`src/rtl/alu_ctrl_pkg.sv`:
```
// Shared constants for the accumulator CPU: opcode, ALU operation and
// controller state codes, plus the bundle of control strobes.
package alu_ctrl_pkg;

  localparam int OPC_WIDTH = 3;

  typedef enum logic [2:0] {
    OP_LDA = 3'd0,
    OP_STA = 3'd1,
    OP_ADD = 3'd2,
    OP_SUB = 3'd3,
    OP_AND = 3'd4,
    OP_NOT = 3'd5,
    OP_JMP = 3'd6,
    OP_JZ  = 3'd7
  } opcode_e;

  localparam logic [1:0] ALU_ADD = 2'b00;
  localparam logic [1:0] ALU_SUB = 2'b01;
  localparam logic [1:0] ALU_AND = 2'b10;
  localparam logic [1:0] ALU_NOT = 2'b11;

  localparam logic [1:0] SRCB_MDR = 2'b00;
  localparam logic [1:0] SRCB_ONE = 2'b01;

  typedef enum logic [2:0] {
    S_FETCH  = 3'd0,
    S_DECODE = 3'd1,
    S_MEM_RD = 3'd2,
    S_EXEC   = 3'd3,
    S_MEM_WR = 3'd4
  } state_e;

  typedef struct packed {
    logic       mem_read;
    logic       mem_write;
    logic       iord;
    logic       ir_write;
    logic       pc_write;
    logic       acc_write;
    logic       z_write;
    logic       pc_src;
    logic       alu_src_a;
    logic [1:0] alu_src_b;
    logic [1:0] alu_op;
    logic       acc_src;
  } ctrl_t;

endpackage

```
`src/rtl/alu_ctrl_fsm_alu_op_decode.sv`:
```
// Maps an instruction opcode to the ALU operation it needs in EXEC.
module alu_op_decode
  import alu_ctrl_pkg::*;
(
  input  opcode_e    opcode,
  output logic [1:0] alu_op
);

  // LDA passes MDR through the adder path; non-EXEC opcodes default to add.
  always_comb begin
    alu_op = ALU_ADD;
    case (opcode)
      OP_SUB:  alu_op = ALU_SUB;
      OP_AND:  alu_op = ALU_AND;
      OP_NOT:  alu_op = ALU_NOT;
      default: alu_op = ALU_ADD;
    endcase
  end

endmodule

```
`src/rtl/alu_ctrl_fsm.sv`:
```
// Multi-cycle control FSM for a single-accumulator CPU: fetch, decode,
// optional memory access, execute. Strobes are combinational from state.
module alu_ctrl_fsm
  import alu_ctrl_pkg::*;
#(
  parameter int OPC_W = OPC_WIDTH
) (
  input  logic             clk,
  input  logic             rst,
  input  logic [OPC_W-1:0] opcode,
  input  logic             zero_flag,
  input  logic             mem_ready,
  output logic             mem_read,
  output logic             mem_write,
  output logic             iord,
  output logic             ir_write,
  output logic             pc_write,
  output logic             acc_write,
  output logic             z_write,
  output logic             pc_src,
  output logic             alu_src_a,
  output logic [1:0]       alu_src_b,
  output logic [1:0]       alu_op,
  output logic             acc_src,
  output logic [2:0]       state_o
);

  state_e     state_q, state_d;
  opcode_e    opc;
  logic [1:0] exec_alu_op;
  ctrl_t      ctrl;

  assign opc = opcode_e'(opcode);

  alu_op_decode u_alu_op_decode (
    .opcode (opc),
    .alu_op (exec_alu_op)
  );

  always_ff @(posedge clk or posedge rst) begin
    if (rst) state_q <= S_FETCH;
    else     state_q <= state_d;
  end

  always_comb begin
    state_d = state_q;
    case (state_q)
      S_FETCH:  if (mem_ready) state_d = S_DECODE;
      S_DECODE: begin
        case (opc)
          OP_JMP, OP_JZ: state_d = S_FETCH;
          OP_NOT:        state_d = S_EXEC;
          OP_STA:        state_d = S_MEM_WR;
          default:       state_d = S_MEM_RD;
        endcase
      end
      S_MEM_RD: if (mem_ready) state_d = S_EXEC;
      S_EXEC:   state_d = S_FETCH;
      S_MEM_WR: if (mem_ready) state_d = S_FETCH;
      default:  state_d = S_FETCH;
    endcase
  end

  // Reset gates every strobe so an instruction in flight is abandoned at once.
  always_comb begin
    ctrl = '0;
    if (!rst) begin
      case (state_q)
        S_FETCH: begin
          ctrl.mem_read = 1'b1;
          if (mem_ready) begin
            ctrl.ir_write  = 1'b1;
            ctrl.pc_write  = 1'b1;
            ctrl.alu_src_b = SRCB_ONE;
            ctrl.alu_op    = ALU_ADD;
          end
        end
        S_DECODE: begin
          case (opc)
            OP_JMP: begin
              ctrl.pc_write = 1'b1;
              ctrl.pc_src   = 1'b1;
            end
            OP_JZ: begin
              ctrl.pc_write = zero_flag;
              ctrl.pc_src   = 1'b1;
            end
            default: ;
          endcase
        end
        S_MEM_RD: begin
          ctrl.mem_read = 1'b1;
          ctrl.iord     = 1'b1;
        end
        S_EXEC: begin
          ctrl.acc_write = 1'b1;
          ctrl.z_write   = 1'b1;
          ctrl.alu_src_a = 1'b1;
          ctrl.alu_src_b = SRCB_MDR;
          ctrl.alu_op    = exec_alu_op;
          ctrl.acc_src   = (opc == OP_LDA);
        end
        S_MEM_WR: begin
          ctrl.mem_write = 1'b1;
          ctrl.iord      = 1'b1;
        end
        default: ;
      endcase
    end
  end

  assign mem_read  = ctrl.mem_read;
  assign mem_write = ctrl.mem_write;
  assign iord      = ctrl.iord;
  assign ir_write  = ctrl.ir_write;
  assign pc_write  = ctrl.pc_write;
  assign acc_write = ctrl.acc_write;
  assign z_write   = ctrl.z_write;
  assign pc_src    = ctrl.pc_src;
  assign alu_src_a = ctrl.alu_src_a;
  assign alu_src_b = ctrl.alu_src_b;
  assign alu_op    = ctrl.alu_op;
  assign acc_src   = ctrl.acc_src;
  assign state_o   = state_q;

endmodule

```
`config.mk`:
```
export PLATFORM = asap7
export DESIGN_NAME = alu_ctrl_fsm
export DESIGN_NICKNAME = d
export VERILOG_FILES = /design/src/rtl/alu_ctrl_pkg.sv /design/src/rtl/alu_ctrl_fsm_alu_op_decode.sv /design/src/rtl/alu_ctrl_fsm.sv
export SDC_FILE = /design/constraint.sdc
export NUM_CORES = 1
export LEC_CHECK = 0
export BUFFER_PORTS_ARGS = -buffer_cell BUFx3_ASAP7_75t_R
export CAP_MARGIN = 30
export CELL_PAD_IN_SITES_DETAIL_PLACEMENT = 0
export CELL_PAD_IN_SITES_GLOBAL_PLACEMENT = 1
export CORE_MARGIN = 1.5
export CORE_UTILIZATION = 25
export CORNER = BC
export CTS_CLUSTER_DIAMETER = 25
export DETAILED_ROUTE_END_ITERATION = 8
export PLACE_DENSITY = 0.71
export SLEW_MARGIN = 30
export SYNTH_ARGS = -nofsm -noshare
export SYNTH_HDL_FRONTEND = slang
export SYNTH_SLANG_ARGS = --single-unit
```
`constraint.sdc`:
```
# times in ps, capacitances in fF
create_clock -name clk -period 161 [get_ports clk]
set_input_delay 32.2 -clock clk [delete_from_list [all_inputs] [get_ports clk]]
set_output_delay 32.2 -clock clk [all_outputs]
set_load 0.5 [all_outputs]
```
==> impl_metrics.py, run 1 <==
metrics = {
    "yosys": {
        "synth_warnings": 1,
        "synth.top_cells.by_count": "AO21x1, BUFx2, INVx1, INVx2",
        "yosysSeqAreaShare": 0.252,
        "synth_fa_ha_area_frac": 0,
        "synth_ff_type": "DFFASRHQNx1",
        "synth_cells": 42,
        "avgSynthCellArea_um2": 0.108,
        "yosysTopAreaCell": "DFFASRHQNx1",
        "syn_area_um2": 4.52,
        "yosys.area.top_type_share": 0.252,
        "yosysUniqueCellTypes": 22,
        "synth_comb_area_leader": "simple AND/OR/NAND/NOR gates",
        "synth-async-reset-ratio": 1.00,
        "synth-compound-area-share": 0.171,
        "ys_seq_elements": 3,
        "synthTopCellsByArea": "DFFASRHQNx1, AO21x1, BUFx2",
        "yosys.area_share.simple": 0.319,
        "synth-xor-area-share": 0.0355,
    },
    "final_layout": {
        "fill_cells": 106,
        "multi_input_area_um2": 2.38,
        "synthToLayoutAreaGrowth_pct": 81.6,
        "drive_above_1_share": 0.640,
        "largest_register_ffs": 3,
        "final_area_um2": 8.21,
        "seq_area_um2": 1.14,
        "fin_cells": 105,
        "nets": 83,
        "diodes": 0,
        "utilization": 0.481,
    },
    "critical_path": {
        "worstSetupPathType": "flip-flop to output pin",
        "cp_data_arrival_time_ps": 154,
        "critPathLaunchType": "flip-flop",
        "r2r_cells": 6,
        "cp_max_fo": 2,
        "required_ps": 129,
        "critPathCaptureType": "output pin",
        "r2r_setup_slack_ps": 3,
    },
    "flow_run": {
        "maxCapViolCount": 0,
    },
    "grt": {
        "grt_pass1_wl_um": 226,
        "grt_usage": 0.0363,
        "grt.overflow.total": 0,
        "grt_pass1_vias": 497,
        "grt_max_degree": 8,
    },
    "detailed_routing": {
        "num_vias": 497,
        "via_per_inst": 4.73,
        "firstDrtPassIters": 2,
        "drt_wl_total_um": 139,
        "route.detailed.drc": 0,
        "m2_length_um": 46,
        "wl_per_cell_um": 1.32,
        "wl_m3_um": 63,
        "antenna_left": 0,
        "drt_iter0_drc": 15,
        "wl_m4_um": 18,
    },
    "run_status": {
        "status": "finished, violations left",
        "violations": "setup timing",
    },
    "sta": {
        "min_period_ps": 187,
        "finalSetupViolations": 12,
        "final_hold_viol_count": 0,
        "grt_setup_unrepaired": "yes",
        "relSlewSlack": 0.902,
        "drv_slew": 0,
        "skew_ps": 0.812,
        "worst_slew_pin_slew_ps": 31.5,
        "period_share": 1.16,
        "worst_slack_ps": -25.6,
        "clock.fmax_mhz": 5360,
    },
    "clock_tree": {
        "max-clock-path-buffers": 2,
        "path_clk_slew_ps": 7,
        "clock_latency_ps": 25,
        "h-tree-depth": 1,
        "cts_root_buf": "BUFx2",
        "cts_tree": "built",
        "numCtsBuffers": 3,
        "cts.sinks": 3,
    },
    "placed_design": {
        "hpwlAfterDp_um": 112,
        "io_buffers": 22,
        "postPlaceCellArea_um2": 7.49,
        "pre_cts_ws_ps": 0.811,
        "gp_congestion": 0.492,
        "dpl.cell_count": 97,
    },
    "pwr": {
        "leakagePower_nw": 5.31,
        "irDropWorstVdd_v": 0.00503,
        "powerDensity_nw_per_um2": 21500,
    },
    "die": {
        "dieArea_um2": 52.6,
        "start_util": 0.265,
        "coreArea_um2": 17.1,
        "rows": 15,
        "io_pins": 24,
        "die_w_um": 7.25,
        "die_h_um": 7.25,
    },
    "hold_path": {
        "min_path_type": "input pin to asynchronous set/reset pin",
    },
}
metrics by stage:
step                hold WS [ps]  setup TNS [ps]  power (mW)
CTS                         16.9            -169       0.173
floorplan                   19.0               0      0.0825
global route                16.6            -241       0.186
detailed placement          44.3               0       0.122
finish                      17.2            -171       0.177
global placement            44.2               0       0.123
layout make-up:
class | instances | share of cell area
multi-input cells | 23 | 0.290
clock buffers | 4 | 0.0355
flip-flops and latches | 3 | 0.139
repair buffers | 32 | 0.348
well taps | 30 | 0.107
inverters | 9 | 0.0604
tie cells | 4 | 0.0213
placed cells by master, fill, tap and decap left out:
cell type | netlist | final
AO33x2 | 1 | 1
OR4x1 | 2 | 2
TIELOx1 | 1 | 1
INVx2 | 4 | 3
AND4x2 | 1 | 1
AND4x1 | 2 | 2
XOR2x2 | 1 | 1
BUFx6f | 1 | 1
AO21x1 | 4 | 4
AND3x2 | 1 | 1
DFFASRHQNx1 | 3 | 3
INVx1 | 4 | 4
INVx3 | 1 | 2
NOR2x1 | 2 | 2
AOI211x1 | 1 | 1
AND2x2 | 2 | 2
AND3x1 | 3 | 3
OA21x2 | 1 | 1
BUFx3 | 0 | 31
AND5x1 | 1 | 1
BUFx2 | 4 | 4
NAND2x1 | 1 | 1
TIEHIx1 | 1 | 3
critical path, stage by stage (launching register included):
cell         delay, ps
DFFASRHQNx1         46
INVx3                7
OR4x1               31
OR4x1               27
INVx2                6
BUFx3               11
repair_timing:
item                       4_1_cts  5_1_grt
resized for setup                0        3
setup buffers                    2        3
cloned                           0        0
setup endpoints to repair       13       14
pin swaps                        5        3
hold buffers                     0        0
cells by family (layout without fill, tap and decap cells):
family,count (synthesis),count (layout)
AOI/OAI and AO/OA,7,7
xor gates and xnor gates,1,1
buffers and inverters,14,45
DFF,3,3
other,2,4
and+or+nand+nor,15,15
report_power, final:
part / internal, mW / switching, mW
logic: 0.0573 / 0.0387
registers: 0.0291 / 0.00440
clock network: 0.0324 / 0.0150
final timing paths:
path                                  from          to
worst max-delay path            state_o[2]     acc_src
worst min-delay path                   rst  state_o[2]
worst max register to register  state_o[0]  state_o[0]
worst min register to register  state_o[1]  state_o[2]
max in group asynchronous              rst  state_o[1]
min in group clk                 mem_ready  state_o[0]
per-layer routing:
layer,up-vias,GRT usage,share of wire
M1,199,-,-
M2,244,0.0565,0.33
M3,38,0.0667,0.45
M4,16,0.0333,0.13
M5,0,0.0248,0.072
M6,0,0,0
M7,-,0,0
Power figures use the tool's default switching activity.
==> run 2: changes to the inputs <==
--- a/config.mk
+++ b/config.mk
@@ -5,16 +5,17 @@
 export SDC_FILE = /design/constraint.sdc
 export NUM_CORES = 1
 export LEC_CHECK = 0
+export ABC_AREA = 1
 export BUFFER_PORTS_ARGS = -buffer_cell BUFx3_ASAP7_75t_R
 export CAP_MARGIN = 30
 export CELL_PAD_IN_SITES_DETAIL_PLACEMENT = 0
 export CELL_PAD_IN_SITES_GLOBAL_PLACEMENT = 1
 export CORE_MARGIN = 1.5
-export CORE_UTILIZATION = 25
+export CORE_UTILIZATION = 28
 export CORNER = BC
 export CTS_CLUSTER_DIAMETER = 25
 export DETAILED_ROUTE_END_ITERATION = 8
-export PLACE_DENSITY = 0.71
+export PLACE_DENSITY = 0.73
 export SLEW_MARGIN = 30
 export SYNTH_ARGS = -nofsm -noshare
 export SYNTH_HDL_FRONTEND = slang
==> impl_metrics.py, run 2 <==
metrics = {
    "run_status": {
        "status": "finished, violations left",
        "violations": "setup timing",
    },
    "clock_tree": {
        "clock_latency_ps": 25,
        "path_clk_slew_ps": 7,
        "max-clock-path-buffers": 2,
        "numCtsBuffers": 3,
        "cts_tree": "built",
        "h-tree-depth": 1,
        "cts.sinks": 3,
        "cts_root_buf": "BUFx2",
    },
    "detailed_routing": {
        "num_vias": 524,
        "route.detailed.drc": 0,
        "drt_wl_total_um": 136,
        "drt_iter0_drc": 1,
        "via_per_inst": 4.26,
        "firstDrtPassIters": 2,
        "wl_per_cell_um": 1.11,
        "antenna_left": 0,
    },
    "final_layout": {
        "largest_register_ffs": 3,
        "synthToLayoutAreaGrowth_pct": 70.8,
        "fin_cells": 123,
        "utilization": 0.508,
        "drive_above_1_share": 0.549,
        "final_cell_mix": "BUFx3, INVx1, NOR2x1, NAND2x1, OAI21x1",
        "diodes": 0,
        "nets": 99,
        "mostFrequentLayoutCell": "BUFx3",
    },
    "yosys": {
        "ys_seq_elements": 3,
        "yosysSeqAreaShare": 0.195,
        "synth_ff_type": "DFFASRHQNx1",
        "yosysTopAreaCell": "DFFASRHQNx1",
        "yosys.area.top_type_share": 0.195,
        "synth.top_cells.by_count": "INVx1, NAND2x1, NOR2x1",
        "synthTopCellsByArea": "DFFASRHQNx1, NAND2x1, NOR2x1",
        "syn_area_um2": 5.83,
        "avgSynthCellArea_um2": 0.102,
        "synth_cells": 57,
        "synth_warnings": 1,
        "yosysUniqueCellTypes": 20,
        "synth-async-reset-ratio": 1.00,
    },
    "critical_path": {
        "r2r-start": "state_o[2]",
        "critPathLaunchType": "flip-flop",
        "cpMaxStageDelayCell": "DFFASRHQNx1",
        "critical-path-top-delay-family": "flip-flops",
        "critPathCaptureType": "output pin",
        "slowest_delay_ps": 44,
        "startpoint": "state_o[2]",
        "worstSetupPathType": "flip-flop to output pin",
        "worstPathCellList": "BUFx3 -> NAND2x1 -> NOR2x1 -> NAND2x1 -> OAI21x1 -> BUFx3",
        "cp_num_buf_inv": 2,
        "cp_max_fo": 3,
        "cp_data_arrival_time_ps": 146,
        "required_ps": 129,
    },
    "grt": {
        "grt_max_degree": 6,
        "grt_pass1_vias": 560,
        "grt_pass1_wl_um": 238,
        "grt.overflow.total": 0,
        "grt_usage": 0.0335,
    },
    "die": {
        "rows": 16,
        "die_w_um": 7.56,
        "io_pins": 24,
        "coreArea_um2": 19.6,
        "dieArea_um2": 57.2,
        "start_util": 0.298,
        "die_h_um": 7.56,
    },
    "hold_path": {
        "min_path_type": "input pin to asynchronous set/reset pin",
    },
    "pwr": {
        "powerDensity_nw_per_um2": 23100,
        "leakagePower_nw": 6.53,
        "irDropWorstVdd_v": 0.00459,
    },
    "placed_design": {
        "gp_congestion": 0.471,
        "hpwlAfterDp_um": 119,
        "io_buffers": 22,
        "pre_cts_ws_ps": 3.50,
        "dpl.cell_count": 111,
    },
    "sta": {
        "worst_slew_pin_slew_ps": 38.7,
        "final_hold_viol_count": 0,
        "drv_slew": 0,
        "whs_ps": 17.3,
        "relSlewSlack": 0.879,
        "finalSetupViolations": 13,
        "period_share": 1.11,
        "clock.fmax_mhz": 5600,
        "min_period_ps": 179,
        "grt_setup_unrepaired": "yes",
        "skew_ps": 0.998,
        "worst_slack_ps": -17.6,
    },
    "flow_run": {
        "maxCapViolCount": 0,
    },
}
run 2: changes by cell type in the layout (fill, tap and decap cells not counted), moves of 3 or more:
cell | before | now
AND3x1 | 3 | 0
NOR2x1 | 2 | 7
NAND2x1 | 1 | 7
INVx1 | 4 | 9
NAND2x2 | 0 | 5
OAI21x1 | 0 | 6
AO21x1 | 4 | 0
run 2: power breakdown:
part	switching [mW]	total, mW	internal (mW)
combinational	0.0701	0.144	0.0737
clock	0.0149	0.0472	0.0324
sequential	0.00870	0.0394	0.0307
run 2: metal layers:
metal / routed length [µm] / track usage / part of all wire / vias up
M1: - / - / - / 227
M5: 14 / 0.0311 / 0.10 / 0
M3: 65 / 0.0665 / 0.48 / 29
M2: 45 / 0.0572 / 0.33 / 250
M6: 0 / 0 / 0 / 0
M4: 10 / 0.00996 / 0.074 / 18
M7: 0 / 0 / 0 / -
run 2: path summary, 6_finish.rpt:
check | slack [ps] | depth (start not counted) | end
worst max register to register | 25 | 7 | state_o[1]
worst min register to register | 76 | 3 | state_o[2]
worst min-delay path | 17 | 2 | state_o[2]
worst max-delay path | -18 | 6 | pc_write
min in group clk | 23 | 3 | state_o[0]
max in group asynchronous | 130 | 2 | state_o[0]
run 2: worst register-to-register path: stages, from the launching register on:
cell and delay, ps:
DFFASRHQNx1 44, BUFx3 19, NAND2x2 10, INVx2 9
NAND2x2 8, BUFx3 14, BUFx3 13, OAI21x1 5
run 2: logic make-up after synthesis:
logic type      share of synthesized area
compound gates                      0.165
buf+inv                             0.190
flops                               0.195
other cells                        0.0150
simple gates                        0.435
run 2: through the flow:
| step | TNS [ps] | area (µm²) | power [mW] |
|---|---|---|---|
| after global placement | 0 | 8.66 | 0.156 |
| after floorplan | 0 | 5.92 | 0.113 |
| after global routing | -229 | 9.96 | 0.241 |
| final | -162 | 9.96 | 0.230 |
| after CTS | -157 | 9.78 | 0.226 |
| after detailed placement | 0 | 8.66 | 0.156 |
run 2: timing repair:
item / 4_1_cts / 5_1_grt
pin swaps: 5 / 5
gates resized for setup: 5 / 0
hold buffers: 0 / 0
endpoints found under the setup margin: 13 / 13
setup buffers: 6 / 2
run 2: area by class of cell:
type                    count  area [µm²]
clock buffers               4       0.292
fillers                   117        9.64
inverters                  12       0.598
multi-input cells          34        3.73
flip-flops and latches      3        1.14
well taps                  32       0.933
tie cells                   4       0.175
repair buffers             34        3.09
==> run 3: changes to the inputs <==
--- a/config.mk
+++ b/config.mk
@@ -11,11 +11,13 @@
 export CELL_PAD_IN_SITES_DETAIL_PLACEMENT = 0
 export CELL_PAD_IN_SITES_GLOBAL_PLACEMENT = 1
 export CORE_MARGIN = 1.5
-export CORE_UTILIZATION = 28
+export CORE_UTILIZATION = 30
 export CORNER = BC
+export CTS_BUF_LIST = BUFx8_ASAP7_75t_R
 export CTS_CLUSTER_DIAMETER = 25
 export DETAILED_ROUTE_END_ITERATION = 8
-export PLACE_DENSITY = 0.73
+export PLACE_DENSITY = 0.77
+export RECOVER_POWER = 50
 export SLEW_MARGIN = 30
 export SYNTH_ARGS = -nofsm -noshare
 export SYNTH_HDL_FRONTEND = slang
==> impl_metrics.py, run 3 (synthesis gave the netlist of run 2 again) <==
metrics = {
    "critical_path": {
        "required_ps": 129,
        "slowest_delay_ps": 54,
        "critPathCaptureType": "output pin",
        "cp_data_arrival_time_ps": 149,
        "cpMaxStageDelayCell": "DFFASRHQNx1",
        "worstPathCellList": "NAND2x1 -> NOR2x1 -> NAND2x1 -> OAI21x1 -> BUFx3",
        "cp_max_fo": 5,
        "critPathLaunchType": "flip-flop",
        "cp_num_buf_inv": 1,
        "critical-path-top-delay-family": "flip-flops",
        "crit_top_cell": "NAND2x1",
        "worstSetupPathType": "flip-flop to output pin",
    },
    "die": {
        "start_util": 0.329,
        "rows": 15,
        "die_w_um": 7.41,
        "dieArea_um2": 54.9,
        "coreArea_um2": 17.7,
        "io_pins": 24,
        "die_h_um": 7.41,
    },
    "clock_tree": {
        "hold_buffers": 0,
        "max-clock-path-buffers": 2,
        "numCtsBuffers": 3,
        "cts.sinks": 3,
        "clock_latency_ps": 30,
        "h-tree-depth": 1,
        "cts_root_buf": "BUFx8",
        "cts_tree": "built",
        "path_clk_slew_ps": 7,
    },
    "detailed_routing": {
        "firstDrtPassIters": 1,
        "wl_per_cell_um": 1.18,
        "drt_wl_total_um": 144,
        "antenna_left": 0,
        "drt_iter0_drc": 0,
        "via_per_inst": 4.70,
        "num_vias": 574,
        "route.detailed.drc": 0,
    },
    "sta": {
        "clock.fmax_mhz": 5510,
        "whs_ps": 12.7,
        "final_hold_viol_count": 0,
        "drv_slew": 0,
        "skew_ps": 0.396,
        "finalSetupViolations": 13,
        "worst_slew_pin_slew_ps": 41.1,
        "min_period_ps": 182,
        "grt_setup_unrepaired": "yes",
        "relSlewSlack": 0.872,
        "worst_slack_ps": -20.6,
        "period_share": 1.13,
    },
    "grt": {
        "grt_pass1_vias": 550,
        "grt_pass1_wl_um": 218,
        "grt_usage": 0.0334,
        "grt_max_degree": 6,
        "grt.overflow.total": 0,
    },
    "final_layout": {
        "fin_cells": 122,
        "nets": 100,
        "drive_above_1_share": 0.533,
        "largest_register_ffs": 3,
        "final_cell_mix": "BUFx3, INVx1, NAND2x1, NOR2x1, OAI21x1",
        "mostFrequentLayoutCell": "BUFx3",
        "diodes": 0,
        "synthToLayoutAreaGrowth_pct": 75.0,
    },
    "hold_path": {
        "min_path_type": "input pin to asynchronous set/reset pin",
    },
    "placed_design": {
        "dpl.cell_count": 108,
        "gp_congestion": 0.467,
        "hpwlAfterDp_um": 121,
        "io_buffers": 22,
    },
    "pwr": {
        "leakagePower_nw": 6.76,
        "irDropWorstVdd_v": 0.00524,
        "powerDensity_nw_per_um2": 29000,
    },
    "run_status": {
        "violations": "setup timing",
        "status": "finished, violations left",
    },
    "flow_run": {
        "maxCapViolCount": 0,
    },
}
==> run 3: changes by cell type in the layout (fill, tap and decap cells not counted) <==
| cell | delta |
|---|---|
| BUFx8 | +3 |
| NAND2x2 | -1 |
| BUFx2 | -4 |
| BUFx3 | +1 |
| INVx1 | +1 |
| NAND2x1 | +1 |
==> run 3: routing by layer <==
| layer | vias up | routed length (µm) | GRT usage |
|---|---|---|---|
| M1 | 229 | - | - |
| M2 | 294 | 46 | 0.0547 |
| M3 | 33 | 74 | 0.0704 |
| M4 | 18 | 10 | 0.0112 |
| M5 | 0 | 13 | 0.0276 |
| M6 | 0 | 0 | 0 |
| M7 | - | 0 | 0 |
==> run 3: final cells by class <==
| class | instances | area (µm²) |
|---|---|---|
| tie cells | 4 | 0.175 |
| clock buffers | 3 | 0.525 |
| clock inverters | 1 | 0.0437 |
| repair buffers | 35 | 3.18 |
| fillers | 122 | 7.51 |
| inverters | 12 | 0.598 |
| flip-flops and latches | 3 | 1.14 |
| multi-input cells | 34 | 3.67 |
| well taps | 30 | 0.875 |
==> run 3: what timing repair did <==
action,in CTS,in global routing
pin swaps,7,3
setup endpoints to repair,13,13
setup buffers,6,4
gates resized for setup,4,0
==> run 3: worst reg2reg max path, stage by stage, from the launching register on <==
cell	delay, ps
DFFASRHQNx1	44
BUFx6f	17
NAND2x2	9
INVx2	10
NAND2x2	8
BUFx3	13
BUFx3	12
BUFx3	12
OAI21x1	5
==> run 3: path summary, 6_finish.rpt <==
check,startpoint,end,slack [ps],depth (start not counted)
setup / recovery,state_o[1],pc_write,-21,5
max in group asynchronous,rst,state_o[1],138,2
setup reg to reg,state_o[2],state_o[1],15,8
hold / removal,rst,state_o[2],13,2
hold reg to reg,state_o[2],state_o[2],82,5
min in group clk,mem_ready,state_o[0],18,3
==> run 3: metrics by stage <==
| stage | instance area, µm² | power (mW) | worst slack, ps | setup TNS, ps | util |
|---|---|---|---|---|---|
| finish | 10.2 | 0.296 | -20.6 | -224 | 0.576 |
| global route | 10.2 | 0.308 | -25.1 | -280 | 0.576 |
| CTS | 9.86 | 0.281 | -19.0 | -198 | 0.556 |
| detailed placement | 8.46 | 0.154 | 0.130 | 0 | 0.477 |
| global placement | 8.46 | 0.154 | 1.08 | 0 | 0.477 |
| floorplan | 5.92 | 0.113 | 11.2 | 0 | - |
==> run 3: power by group <==
group,total [mW],switching [mW],internal (mW)
Sequential,0.0396,0.00887,0.0307
Combinational,0.154,0.0714,0.0821
Clock,0.103,0.0175,0.0850
